## src/rtl/ram_access_controller.sv

```systemverilog
// ram_access_controller
//   Sole master of the byte-addressed 512-byte RAM. It sequences the RAM's
//   enable/mfc handshake and arbitrates round-robin between the instruction
//   fetch port (word reads) and the data port (byte/half/word/doubleword,
//   read or write). A doubleword becomes two word beats, high word first.
//   Each ACCESS or RELEASE wait is bounded by TIMEOUT cycles; on expiry the
//   transaction completes with err=1 and zeroed read data.
//
//   Request handshake: a requester raises req with stable fields and holds
//   it until it sees its one-cycle done pulse, then drops req in the next
//   cycle. req is only looked at in IDLE; a req still high there is taken
//   as a new request.
//
// Ports
//   clk, reset                  clock, synchronous active-high reset
//   if_req/if_addr              fetch request and byte address
//   if_done/if_rdata            fetch completion pulse, fetched word (held)
//   d_req/d_rw/d_len/d_addr     data request: rw 1=read, len 0..3=B/H/W/D
//   d_wdata                     write data, right aligned
//   d_done/d_rdata              data completion pulse, read data (held)
//   err                         timeout flag, pulses with the done pulse
//   ram_*                       RAM pins (enable, read_write, length, addr,
//                               data in/out, mfc)
//   busy                        high whenever the FSM is not IDLE
module ram_access_controller #(
    parameter int TIMEOUT = 16,
    parameter int CNT_W   = 5
) (
    input  logic        clk,
    input  logic        reset,
    input  logic        if_req,
    input  logic [8:0]  if_addr,
    output logic        if_done,
    output logic [31:0] if_rdata,
    input  logic        d_req,
    input  logic        d_rw,
    input  logic [1:0]  d_len,
    input  logic [8:0]  d_addr,
    input  logic [63:0] d_wdata,
    output logic        d_done,
    output logic [63:0] d_rdata,
    output logic        err,
    output logic        ram_enable,
    output logic        ram_read_write,
    output logic [1:0]  ram_data_length,
    output logic [8:0]  ram_address,
    output logic [31:0] ram_data_in,
    input  logic [31:0] ram_data_out,
    input  logic        ram_mfc,
    output logic        busy
);

    typedef enum logic [1:0] {
        S_IDLE    = 2'd0,
        S_ACCESS  = 2'd1,
        S_RELEASE = 2'd2,
        S_DONE    = 2'd3
    } state_t;

    localparam logic [CNT_W-1:0] CNT_LAST = CNT_W'(TIMEOUT - 1);
    localparam logic [1:0]       LEN_WORD = 2'd2;
    localparam logic [1:0]       LEN_DW   = 2'd3;

    // Current state
    state_t      r_state;
    logic        r_grant_data;   // 1 = data port owns the transaction
    logic        r_last_data;    // round-robin: last grant went to data
    logic        r_beat;         // 1 = second word of a doubleword
    logic [CNT_W-1:0] r_cnt;
    logic [8:0]  r_addr;
    logic [1:0]  r_len;
    logic        r_rw;
    logic [63:0] r_wdata;
    logic [63:0] r_acc;          // read data gathered over the beats
    logic        r_err_pend;
    logic        r_if_done, r_d_done, r_err, r_busy;
    logic [31:0] r_if_rdata;
    logic [63:0] r_d_rdata;
    logic        r_ram_enable, r_ram_rw;
    logic [1:0]  r_ram_len;
    logic [8:0]  r_ram_addr;
    logic [31:0] r_ram_din;

    // Next values
    state_t      w_state_nxt;
    logic        w_grant_data_nxt, w_last_data_nxt, w_beat_nxt;
    logic [CNT_W-1:0] w_cnt_nxt;
    logic [8:0]  w_addr_nxt;
    logic [1:0]  w_len_nxt;
    logic        w_rw_nxt;
    logic [63:0] w_wdata_nxt, w_acc_nxt;
    logic        w_err_pend_nxt;
    logic        w_if_done_nxt, w_d_done_nxt, w_err_nxt, w_busy_nxt;
    logic [31:0] w_if_rdata_nxt;
    logic [63:0] w_d_rdata_nxt;
    logic        w_ram_enable_nxt, w_ram_rw_nxt;
    logic [1:0]  w_ram_len_nxt;
    logic [8:0]  w_ram_addr_nxt;
    logic [31:0] w_ram_din_nxt;
    logic        w_pick_data;

    always_comb begin
        w_state_nxt      = r_state;
        w_grant_data_nxt = r_grant_data;
        w_last_data_nxt  = r_last_data;
        w_beat_nxt       = r_beat;
        w_cnt_nxt        = r_cnt;
        w_addr_nxt       = r_addr;
        w_len_nxt        = r_len;
        w_rw_nxt         = r_rw;
        w_wdata_nxt      = r_wdata;
        w_acc_nxt        = r_acc;
        w_err_pend_nxt   = r_err_pend;
        w_if_done_nxt    = 1'b0;
        w_d_done_nxt     = 1'b0;
        w_err_nxt        = 1'b0;
        w_if_rdata_nxt   = r_if_rdata;
        w_d_rdata_nxt    = r_d_rdata;
        w_ram_enable_nxt = r_ram_enable;
        w_ram_rw_nxt     = r_ram_rw;
        w_ram_len_nxt    = r_ram_len;
        w_ram_addr_nxt   = r_ram_addr;
        w_ram_din_nxt    = r_ram_din;
        w_pick_data      = 1'b0;

        case (r_state)
            S_IDLE: begin
                if (if_req || d_req) begin
                    // With both pending, serve whichever was not served last.
                    w_pick_data      = d_req && (!if_req || !r_last_data);
                    w_grant_data_nxt = w_pick_data;
                    w_last_data_nxt  = w_pick_data;
                    w_beat_nxt       = 1'b0;
                    w_cnt_nxt        = '0;
                    w_err_pend_nxt   = 1'b0;
                    if (w_pick_data) begin
                        w_addr_nxt     = d_addr;
                        w_len_nxt      = d_len;
                        w_rw_nxt       = d_rw;
                        w_wdata_nxt    = d_wdata;
                        w_ram_addr_nxt = d_addr;
                        w_ram_rw_nxt   = d_rw;
                        w_ram_len_nxt  = (d_len == LEN_DW) ? LEN_WORD : d_len;
                        w_ram_din_nxt  = (d_len == LEN_DW) ? d_wdata[63:32]
                                                           : d_wdata[31:0];
                    end else begin
                        w_addr_nxt     = if_addr;
                        w_len_nxt      = LEN_WORD;
                        w_rw_nxt       = 1'b1;
                        w_wdata_nxt    = '0;
                        w_ram_addr_nxt = if_addr;
                        w_ram_rw_nxt   = 1'b1;
                        w_ram_len_nxt  = LEN_WORD;
                        w_ram_din_nxt  = '0;
                    end
                    w_ram_enable_nxt = 1'b1;
                    w_state_nxt      = S_ACCESS;
                end
            end

            S_ACCESS: begin
                if (ram_mfc) begin
                    if (r_rw) begin
                        if (r_len == LEN_DW) begin
                            if (r_beat) w_acc_nxt[31:0]  = ram_data_out;
                            else        w_acc_nxt[63:32] = ram_data_out;
                        end else begin
                            w_acc_nxt = {32'd0, ram_data_out};
                        end
                    end
                    w_ram_enable_nxt = 1'b0;
                    w_cnt_nxt        = '0;
                    w_state_nxt      = S_RELEASE;
                end else if (r_cnt == CNT_LAST) begin
                    w_ram_enable_nxt = 1'b0;
                    w_err_pend_nxt   = 1'b1;
                    w_state_nxt      = S_DONE;
                end else begin
                    w_cnt_nxt = r_cnt + 1'b1;
                end
            end

            S_RELEASE: begin
                if (!ram_mfc) begin
                    w_cnt_nxt = '0;
                    if (r_len == LEN_DW && !r_beat) begin
                        // Enable was low this cycle, so the RAM sees a fresh
                        // rising edge for the second beat.
                        w_beat_nxt       = 1'b1;
                        w_ram_addr_nxt   = r_addr + 9'd4;
                        w_ram_din_nxt    = r_wdata[31:0];
                        w_ram_enable_nxt = 1'b1;
                        w_state_nxt      = S_ACCESS;
                    end else begin
                        w_state_nxt = S_DONE;
                    end
                end else if (r_cnt == CNT_LAST) begin
                    w_err_pend_nxt = 1'b1;
                    w_state_nxt    = S_DONE;
                end else begin
                    w_cnt_nxt = r_cnt + 1'b1;
                end
            end

            S_DONE: begin
                w_err_nxt = r_err_pend;
                if (r_grant_data) begin
                    w_d_done_nxt = 1'b1;
                    if (r_err_pend) w_d_rdata_nxt = '0;
                    else if (r_rw)  w_d_rdata_nxt = r_acc;
                end else begin
                    w_if_done_nxt = 1'b1;
                    if (r_err_pend) w_if_rdata_nxt = '0;
                    else            w_if_rdata_nxt = r_acc[31:0];
                end
                w_state_nxt = S_IDLE;
            end

            default: w_state_nxt = S_IDLE;
        endcase

        w_busy_nxt = (w_state_nxt != S_IDLE);
    end

    always_ff @(posedge clk) begin
        if (reset) begin
            r_state      <= S_IDLE;
            r_grant_data <= 1'b0;
            r_last_data  <= 1'b0;   // makes data win the first tie
            r_beat       <= 1'b0;
            r_cnt        <= '0;
            r_addr       <= '0;
            r_len        <= '0;
            r_rw         <= 1'b0;
            r_wdata      <= '0;
            r_acc        <= '0;
            r_err_pend   <= 1'b0;
            r_if_done    <= 1'b0;
            r_d_done     <= 1'b0;
            r_err        <= 1'b0;
            r_busy       <= 1'b0;
            r_if_rdata   <= '0;
            r_d_rdata    <= '0;
            r_ram_enable <= 1'b0;
            r_ram_rw     <= 1'b0;
            r_ram_len    <= '0;
            r_ram_addr   <= '0;
            r_ram_din    <= '0;
        end else begin
            r_state      <= w_state_nxt;
            r_grant_data <= w_grant_data_nxt;
            r_last_data  <= w_last_data_nxt;
            r_beat       <= w_beat_nxt;
            r_cnt        <= w_cnt_nxt;
            r_addr       <= w_addr_nxt;
            r_len        <= w_len_nxt;
            r_rw         <= w_rw_nxt;
            r_wdata      <= w_wdata_nxt;
            r_acc        <= w_acc_nxt;
            r_err_pend   <= w_err_pend_nxt;
            r_if_done    <= w_if_done_nxt;
            r_d_done     <= w_d_done_nxt;
            r_err        <= w_err_nxt;
            r_busy       <= w_busy_nxt;
            r_if_rdata   <= w_if_rdata_nxt;
            r_d_rdata    <= w_d_rdata_nxt;
            r_ram_enable <= w_ram_enable_nxt;
            r_ram_rw     <= w_ram_rw_nxt;
            r_ram_len    <= w_ram_len_nxt;
            r_ram_addr   <= w_ram_addr_nxt;
            r_ram_din    <= w_ram_din_nxt;
        end
    end

    assign if_done         = r_if_done;
    assign if_rdata        = r_if_rdata;
    assign d_done          = r_d_done;
    assign d_rdata         = r_d_rdata;
    assign err             = r_err;
    assign busy            = r_busy;
    assign ram_enable      = r_ram_enable;
    assign ram_read_write  = r_ram_rw;
    assign ram_data_length = r_ram_len;
    assign ram_address     = r_ram_addr;
    assign ram_data_in     = r_ram_din;

endmodule

```

## config.mk

```make
export PLATFORM = ihp-sg13g2
export DESIGN_NAME = ram_access_controller
export DESIGN_NICKNAME = d
export VERILOG_FILES = /design/src/rtl/ram_access_controller.sv
export SDC_FILE = /design/constraint.sdc
export NUM_CORES = 1
export LEC_CHECK = 0
export ABC_AREA = 1
export BUFFER_PORTS_ARGS = -buffer_cell sg13g2_buf_2
export CAP_MARGIN = 10
export CELL_PAD_IN_SITES_DETAIL_PLACEMENT = 1
export CELL_PAD_IN_SITES_GLOBAL_PLACEMENT = 2
export CORE_AREA = 24 24 287 290
export DETAILED_ROUTE_END_ITERATION = 6
export DIE_AREA = 0 0 311 314
export PLACE_DENSITY = 0.77
export SLEW_MARGIN = 25
export SYNTH_ARGS = -nofsm -noshare
export SYNTH_HDL_FRONTEND = slang
export SYNTH_SLANG_ARGS = --single-unit
```

## constraint.sdc

```tcl
create_clock -name clk -period 0.9 [get_ports clk]
set_input_delay 0.18 -clock clk [delete_from_list [all_inputs] [get_ports clk]]
set_output_delay 0.18 -clock clk [all_outputs]
set_load 0.03 [all_outputs]
```

After elaboration in Yosys (flattened, before gate mapping)

Cells that the tools add are included.

Logic and storage cells: 108
Register bits: 262
Bits of input ports: 122
Output and inout bits: 145

Mux-type cells: 47
Add/sub/neg operators: 2
Reductions and logical operators: 22
Bitwise operators: 2
Equality and inequality tests: 14

Operators with widths:

| kind                                          | number |
|---|---|
| 2-to-1 mux 32 bit                             | 9 |
| 2-to-1 mux 64 bit                             | 3 |
| one-hot mux 32 bit (2 select lines)           | 1 |
| 2-to-1 mux 9 bit                              | 4 |
| 2-to-1 mux 5 bit                              | 4 |
| one-hot mux 9 bit (2 select lines)            | 1 |
| 2-to-1 mux 2 bit                              | 8 |
| AND reduction 4 bit                           | 4 |
| one-hot mux 5 bit (3 select lines)            | 1 |
| != test 2 bit, second input constant          | 7 |
| 2-to-1 mux 1 bit                              | 12 |
| adder 9 x 3 -> 9 bit, second input constant   | 1 |
| == test 2 bit, second input constant          | 4 |
| one-hot mux 2 bit (4 select lines)            | 1 |
| one-hot mux 1 bit (3 select lines)            | 2 |
| AND reduction 2 bit                           | 3 |
| nonzero test 2 bit                            | 3 |
| adder 5 x 1 -> 5 bit, second input constant   | 1 |
| == test 5 x 4 -> 1 bit, second input constant | 1 |
| AND reduction 5 bit                           | 1 |
| zero test 1 bit                               | 3 |
| != test 3 bit, second input constant          | 1 |
| AND reduction 3 bit                           | 1 |
| nonzero test 3 bit                            | 1 |
| 7 further kinds                               | 10 |

Depth between registers and ports, before layout

Depth in word-level cells: 6
Depth in mapped cells: 11
Mapped depth without buffers: 8

Worst setup path after synthesis

Ideal clock, no wire load.

Path type: flip-flop to flip-flop
Start: reg r_state[0]
End: reg r_wdata[10]
Clock period less this slack: 0.988 ns
Setup time: 0.130 ns
Slack: -0.088 ns
Path buffers: 3
Data required time: 0.770 ns
Arrival: 0.858 ns
Cell stages (with the launch flop): 11
Cells stage by stage: dfrbpq_1 -> nor2_2 -> nand2_2 -> buf_8 -> inv_4 -> nand2_2 -> nor2_2 -> buf_8 -> buf_16 -> nand2_2 -> o21ai_1

Word-level cells in the longest chain between the ends: 2

Ends and longest elaborated chain:

| item                          | line | text |
|---|---|---|
| start, declared               | 65   | `state_t r_state;` |
| start signal, assigned        | 250  | `r_state <= w_state_nxt;` |
| zero test 2 bit               | 126  | `case (r_state)` |
| AND reduction 2 bit (no line) | --   |  |
| end signal, assigned          | 258  | `r_wdata <= w_wdata_nxt;` |
| end, declared                 | 73   | `logic [63:0] r_wdata;` |

Every way passes these cells.
A chain may end at the register's enable or synchronous reset.

Worst setup path in the final report

Start: reg r_state[0]
End: reg r_ram_len[0] (netlist: ram_data_length[0])

Word-level cells in the longest chain between the ends: 2

Ends and longest elaborated chain:

| item                          | line | text |
|---|---|---|
| zero test 2 bit               | 126  |  |
| AND reduction 2 bit (no line) | --   |  |
| end signal, assigned          | 269  | `r_ram_len <= w_ram_len_nxt;` |
| end, declared                 | 80   | `logic [1:0] r_ram_len;` |

Every way passes these cells.

==> flow_results.xml <==
<?xml version="1.0" encoding="UTF-8"?>
<metrics>
  <group name="outcome">
    <metric name="run_status" unit="">finished with violations</metric>
    <metric name="violations_in_the_final_reports" unit="">negative setup slack</metric>
  </group>
  <group name="timing">
    <metric name="finalMaxSlewViolations" unit="">0</metric>
    <metric name="post-route-min-period" unit="ps">1163</metric>
    <metric name="post_route_worst_hold_slack" unit="ps">41.98</metric>
    <metric name="slew-limit-headroom" unit="%">91.52</metric>
    <metric name="grt_setup_unrepaired" unit="">true</metric>
    <metric name="max_fanout_violation_count" unit="">0</metric>
    <metric name="worst_clock_skew" unit="ps">8.525</metric>
    <metric name="timing.final.ws_setup" unit="ps">-262.7</metric>
    <metric name="fmax" unit="MHz">860.1</metric>
    <metric name="finalSetupViolCount" unit="">255</metric>
    <metric name="report.final.hold_viol_count" unit="">0</metric>
    <metric name="worst-slew-pin-transition" unit="ps">212.6</metric>
    <metric name="post-route-period-util" unit="%">129.2</metric>
  </group>
  <group name="setup_path">
    <metric name="timing.critical_path.to_type" unit="">flop</metric>
    <metric name="worstPathArrival" unit="ps">1340</metric>
    <metric name="ff2ff_path_depth" unit="">10</metric>
    <metric name="regToRegEndpoint" unit="">ram_data_length[0]</metric>
    <metric name="worst-r2r-setup-slack" unit="ps">-260</metric>
    <metric name="endpoint" unit="">ram_data_length[0]</metric>
    <metric name="path_cells" unit="">buf_4 -&gt; nor2_2 -&gt; nand2_2 -&gt; inv_4 -&gt; nand2_2 -&gt; nor2_2 -&gt; buf_8 -&gt; buf_16 -&gt; nand3_1 -&gt; o21ai_1</metric>
    <metric name="cp.buffers_inverters" unit="">4</metric>
    <metric name="worst_ep_required_time" unit="ps">1080</metric>
    <metric name="worstReg2RegStart" unit="">r_state[0]</metric>
    <metric name="crit_start" unit="">r_state[0]</metric>
    <metric name="timing.setup.critical_path_class" unit="">reg -&gt; reg</metric>
    <metric name="cp_top_family" unit="">simple AND/OR/NAND/NOR gates</metric>
    <metric name="worst-path-max-fanout" unit="">6</metric>
    <metric name="crit_cells" unit="">10</metric>
    <metric name="critPathLaunchType" unit="">flop</metric>
    <metric name="critical-path-max-stage-delay" unit="ps">200</metric>
    <metric name="cp_slowest_cell" unit="">sg13g2_dfrbpq_2</metric>
  </group>
  <group name="grt">
    <metric name="first_global_vias" unit="">12200</metric>
    <metric name="grt_start_max_net_pins" unit="">9</metric>
    <metric name="grt_antenna_before_repair" unit="">0</metric>
    <metric name="first_pass_grt_wire_length" unit="um">90190</metric>
    <metric name="grt_usage" unit="%">8.016</metric>
    <metric name="overflow" unit="">0</metric>
  </group>
  <group name="final_layout">
    <metric name="finalNetCount" unit="">2283</metric>
    <metric name="multi_input_area" unit="mm^2">0.008326</metric>
    <metric name="num_antenna_cells" unit="">0</metric>
    <metric name="layout-area-overhead-vs-synth" unit="%">48.55</metric>
    <metric name="post_route_cells_drive_above_1_share" unit="%">34.66</metric>
    <metric name="num-fill-cells" unit="">4633</metric>
    <metric name="final_design_area_no_fill" unit="mm^2">0.03357</metric>
    <metric name="finalNonFillerCells" unit="">2167</metric>
    <metric name="final-seq-area" unit="mm^2">0.01281</metric>
  </group>
  <group name="die">
    <metric name="rows" unit="">69</metric>
    <metric name="floorplan.die.width" unit="um">311</metric>
    <metric name="num_tap_cells" unit="">0</metric>
    <metric name="core-area" unit="mm^2">0.06848</metric>
    <metric name="io_pins" unit="">267</metric>
    <metric name="fp.dieH" unit="um">314</metric>
    <metric name="start_util" unit="%">33.00</metric>
    <metric name="design.die.area" unit="mm^2">0.09765</metric>
  </group>
  <group name="routing">
    <metric name="post_drt_via_cell_ratio" unit="">5.127</metric>
    <metric name="wire_per_inst" unit="um">28.44</metric>
    <metric name="antenna_left" unit="">0</metric>
    <metric name="totalWireLength" unit="um">61640</metric>
    <metric name="detail_route.first_pass.iterations" unit="">4</metric>
    <metric name="first_iter_violations" unit="">465</metric>
    <metric name="via_count" unit="">11110</metric>
    <metric name="drt_drc_violations_left" unit="">0</metric>
  </group>
  <group name="yosys">
    <metric name="main_combinational_cell_family_by_area_after_synthesis" unit="">compound AO/OA/AOI/OAI gates</metric>
    <metric name="sequential_to_total_area_share_from_yosys_stat" unit="%">56.58</metric>
    <metric name="post_synthesis_cells" unit="">1393</metric>
    <metric name="synth_top_cell_by_area" unit="">sg13g2_dfrbpq_1</metric>
    <metric name="share_of_synthesized_area_spent_on_multiplexers" unit="%">0.2409</metric>
    <metric name="postSynth.topFlopCell" unit="">sg13g2_dfrbpq_1</metric>
    <metric name="area_fraction_in_compound_gates_after_synthesis" unit="%">17.74</metric>
    <metric name="synth_top_cells_by_area" unit="">sg13g2_dfrbpq_1 57%, sg13g2_o21ai_1 8.6%, sg13g2_a21oi_1 7.9%</metric>
    <metric name="netlist.area_leader.share" unit="%">56.58</metric>
    <metric name="yosysMostFrequentCell" unit="">sg13g2_dfrbpq_1</metric>
    <metric name="synth.yosys.warnings" unit="">1</metric>
    <metric name="syn_area_per_cell" unit="um^2">16.22</metric>
    <metric name="synth_simple_gate_area_share" unit="%">15.17</metric>
    <metric name="synth_common_cells" unit="">261 x sg13g2_dfrbpq_1, 214 x sg13g2_o21ai_1, 207 x sg13g2_nand2_1, 198 x sg13g2_a21oi_1, 150 x sg13g2_inv_1</metric>
    <metric name="synth_area" unit="mm^2">0.02260</metric>
    <metric name="synth.distinct_cells" unit="">30</metric>
    <metric name="synth_xor_area_share" unit="%">0.1285</metric>
    <metric name="synth_seq_cells" unit="">261</metric>
  </group>
  <group name="clocking">
    <metric name="clock_tree.buffer_depth" unit="">3</metric>
    <metric name="clk_latency" unit="ps">310</metric>
    <metric name="clk_pin_slew_worst_paths" unit="ps">30</metric>
    <metric name="clockRootBuffer" unit="">sg13g2_buf_8</metric>
    <metric name="num_clock_sinks" unit="">261</metric>
    <metric name="cts.htree.levels" unit="">3</metric>
    <metric name="cts_tree" unit="">done</metric>
    <metric name="numCtsBuffers" unit="">42</metric>
  </group>
  <group name="job">
    <metric name="max-cap-violations" unit="">0</metric>
  </group>
  <group name="power">
    <metric name="swShare" unit="%">19.33</metric>
    <metric name="internal-power" unit="W">0.02586</metric>
    <metric name="powerDensity" unit="mW/mm^2">954.8</metric>
    <metric name="p_leak" unit="nW">2246</metric>
    <metric name="logic_gate_share_of_total_power" unit="%">13.7</metric>
    <metric name="power.share.sequential" unit="%">52.3</metric>
    <metric name="netSwitchingPower" unit="W">0.006196</metric>
    <metric name="vdd_ir_drop_max" unit="V">0.02038</metric>
    <metric name="pwr-share-clk" unit="%">34.0</metric>
    <metric name="total_power" unit="W">0.03205</metric>
  </group>
  <group name="place">
    <metric name="numPlacedInstances" unit="">2074</metric>
    <metric name="number_of_input_and_output_port_buffers_inserted" unit="">266</metric>
    <metric name="place_congestion" unit="">0.5618</metric>
    <metric name="hpwlAfterDp" unit="um">49730</metric>
    <metric name="post_dp_cell_area" unit="mm^2">0.02883</metric>
  </group>
  <group name="worst_hold_path">
    <metric name="hold_path_class" unit="">in -&gt; reg</metric>
  </group>
</metrics>
## power by group through the flow
stage	Combinational [W]	Sequential (W)	Clock (W)
final	0.00440	0.0167	0.0109
after global routing	0.00478	0.0168	0.0115
after CTS	0.00390	0.0167	0.0111
after detailed placement	0.00350	0.0169	0
after global placement	0.00345	0.0169	0
after floorplan	0.00197	0.0171	0
## registers in the layout (all words and copies together) (netlist names), 2 cells and up
| register | count |
|---|---|
| r_wdata | 32 |
| r_acc | 64 |
| ram_address | 9 |
| r_state | 2 |
| if_rdata | 32 |
| r_cnt | 5 |
| d_rdata | 64 |
| ram_data_in | 32 |
| ram_data_length | 2 |
| r_addr | 9 |
## cell type report
cell class,instances,share of cell area [%]
clock buffers,50,6.107
inverters,157,2.729
multi-input cells,869,24.80
flip-flops and latches,261,38.16
tie cells,261,5.643
repair buffers,569,22.55
## cell families (layout without fill, tap and decap cells)
| logic type | after synthesis | count (layout) |
|---|---|---|
| buffers and inverters | 262 | 776 |
| xor gates and xnor gates | 2 | 2 |
| and+or+nand+nor | 429 | 429 |
| AOI/OAI and AO/OA | 435 | 435 |
| muxes | 3 | 3 |
| other | 1 | 261 |
| DFF | 261 | 261 |
## tightest hold or removal path: stages
cell	delay [ps]
sg13g2_buf_2	70
sg13g2_nand2_2	30
sg13g2_o21ai_1	30
## placed cells by master, fill, tap and decap left out, drive strengths merged
cell         count
buf            617
tiehi          261
dfrbpq         261
nand2          243
o21ai          214
a21oi          203
inv            157
nor2           114
nor3            55
a22oi           17
nand3            8
nand2b           6
mux2             3
dlygate4sd3      2
and2             1
a221oi           1
nand4            1
or2              1
xnor2            1
xor2             1
## per-stage QoR
| stage | util, % | TNS (ps) | setup WS [ps] |
|---|---|---|---|
| 2_1_floorplan | - | -5389 | -81.41 |
| 3_3_place_gp | 42.09 | -42190 | -286.4 |
| 3_5_place_dp | 42.09 | -47410 | -296.6 |
| 4_1_cts | 47.26 | -40040 | -227.2 |
| 5_1_grt | 49.02 | -60980 | -326.2 |
| 6_report | 49.02 | -39910 | -262.7 |
## metal layers
layer | wire length [um] | part of all wire, % | track usage, % | vias to the layer above
Metal4 | 574 | 0.93 | 0 | 0
Metal3 | 26550 | 43 | 12.72 | 66
Metal2 | 34510 | 56 | 20.11 | 4995
Metal1 | - | - | - | 6050
Metal5 | 0 | 0 | 0 | -
## worst min path at each step
stage / start / cells after the start / slack [ps] / to
after floorplan: r_acc[11] / 2 / 270 / r_acc[11]
after global placement: if_rdata[16] / 2 / 280 / if_rdata[16]
after detailed placement: if_rdata[16] / 2 / 280 / if_rdata[16]
after CTS: d_wdata[15] / 3 / 2 / r_wdata[15]
after global routing: d_wdata[3] / 3 / 1 / r_wdata[3]
final: d_wdata[30] / 3 / 40 / r_wdata[30]
## timing repair
item / 4_1_cts / 5_1_grt
pin swaps: 41 / 50
resized for setup: 172 / 152
endpoints found under the setup margin: 261 / 279
setup buffers: 23 / 24
hold buffers: 0 / 2
hold endpoints to repair: 0 / 2
Power figures use the tool's default switching activity.
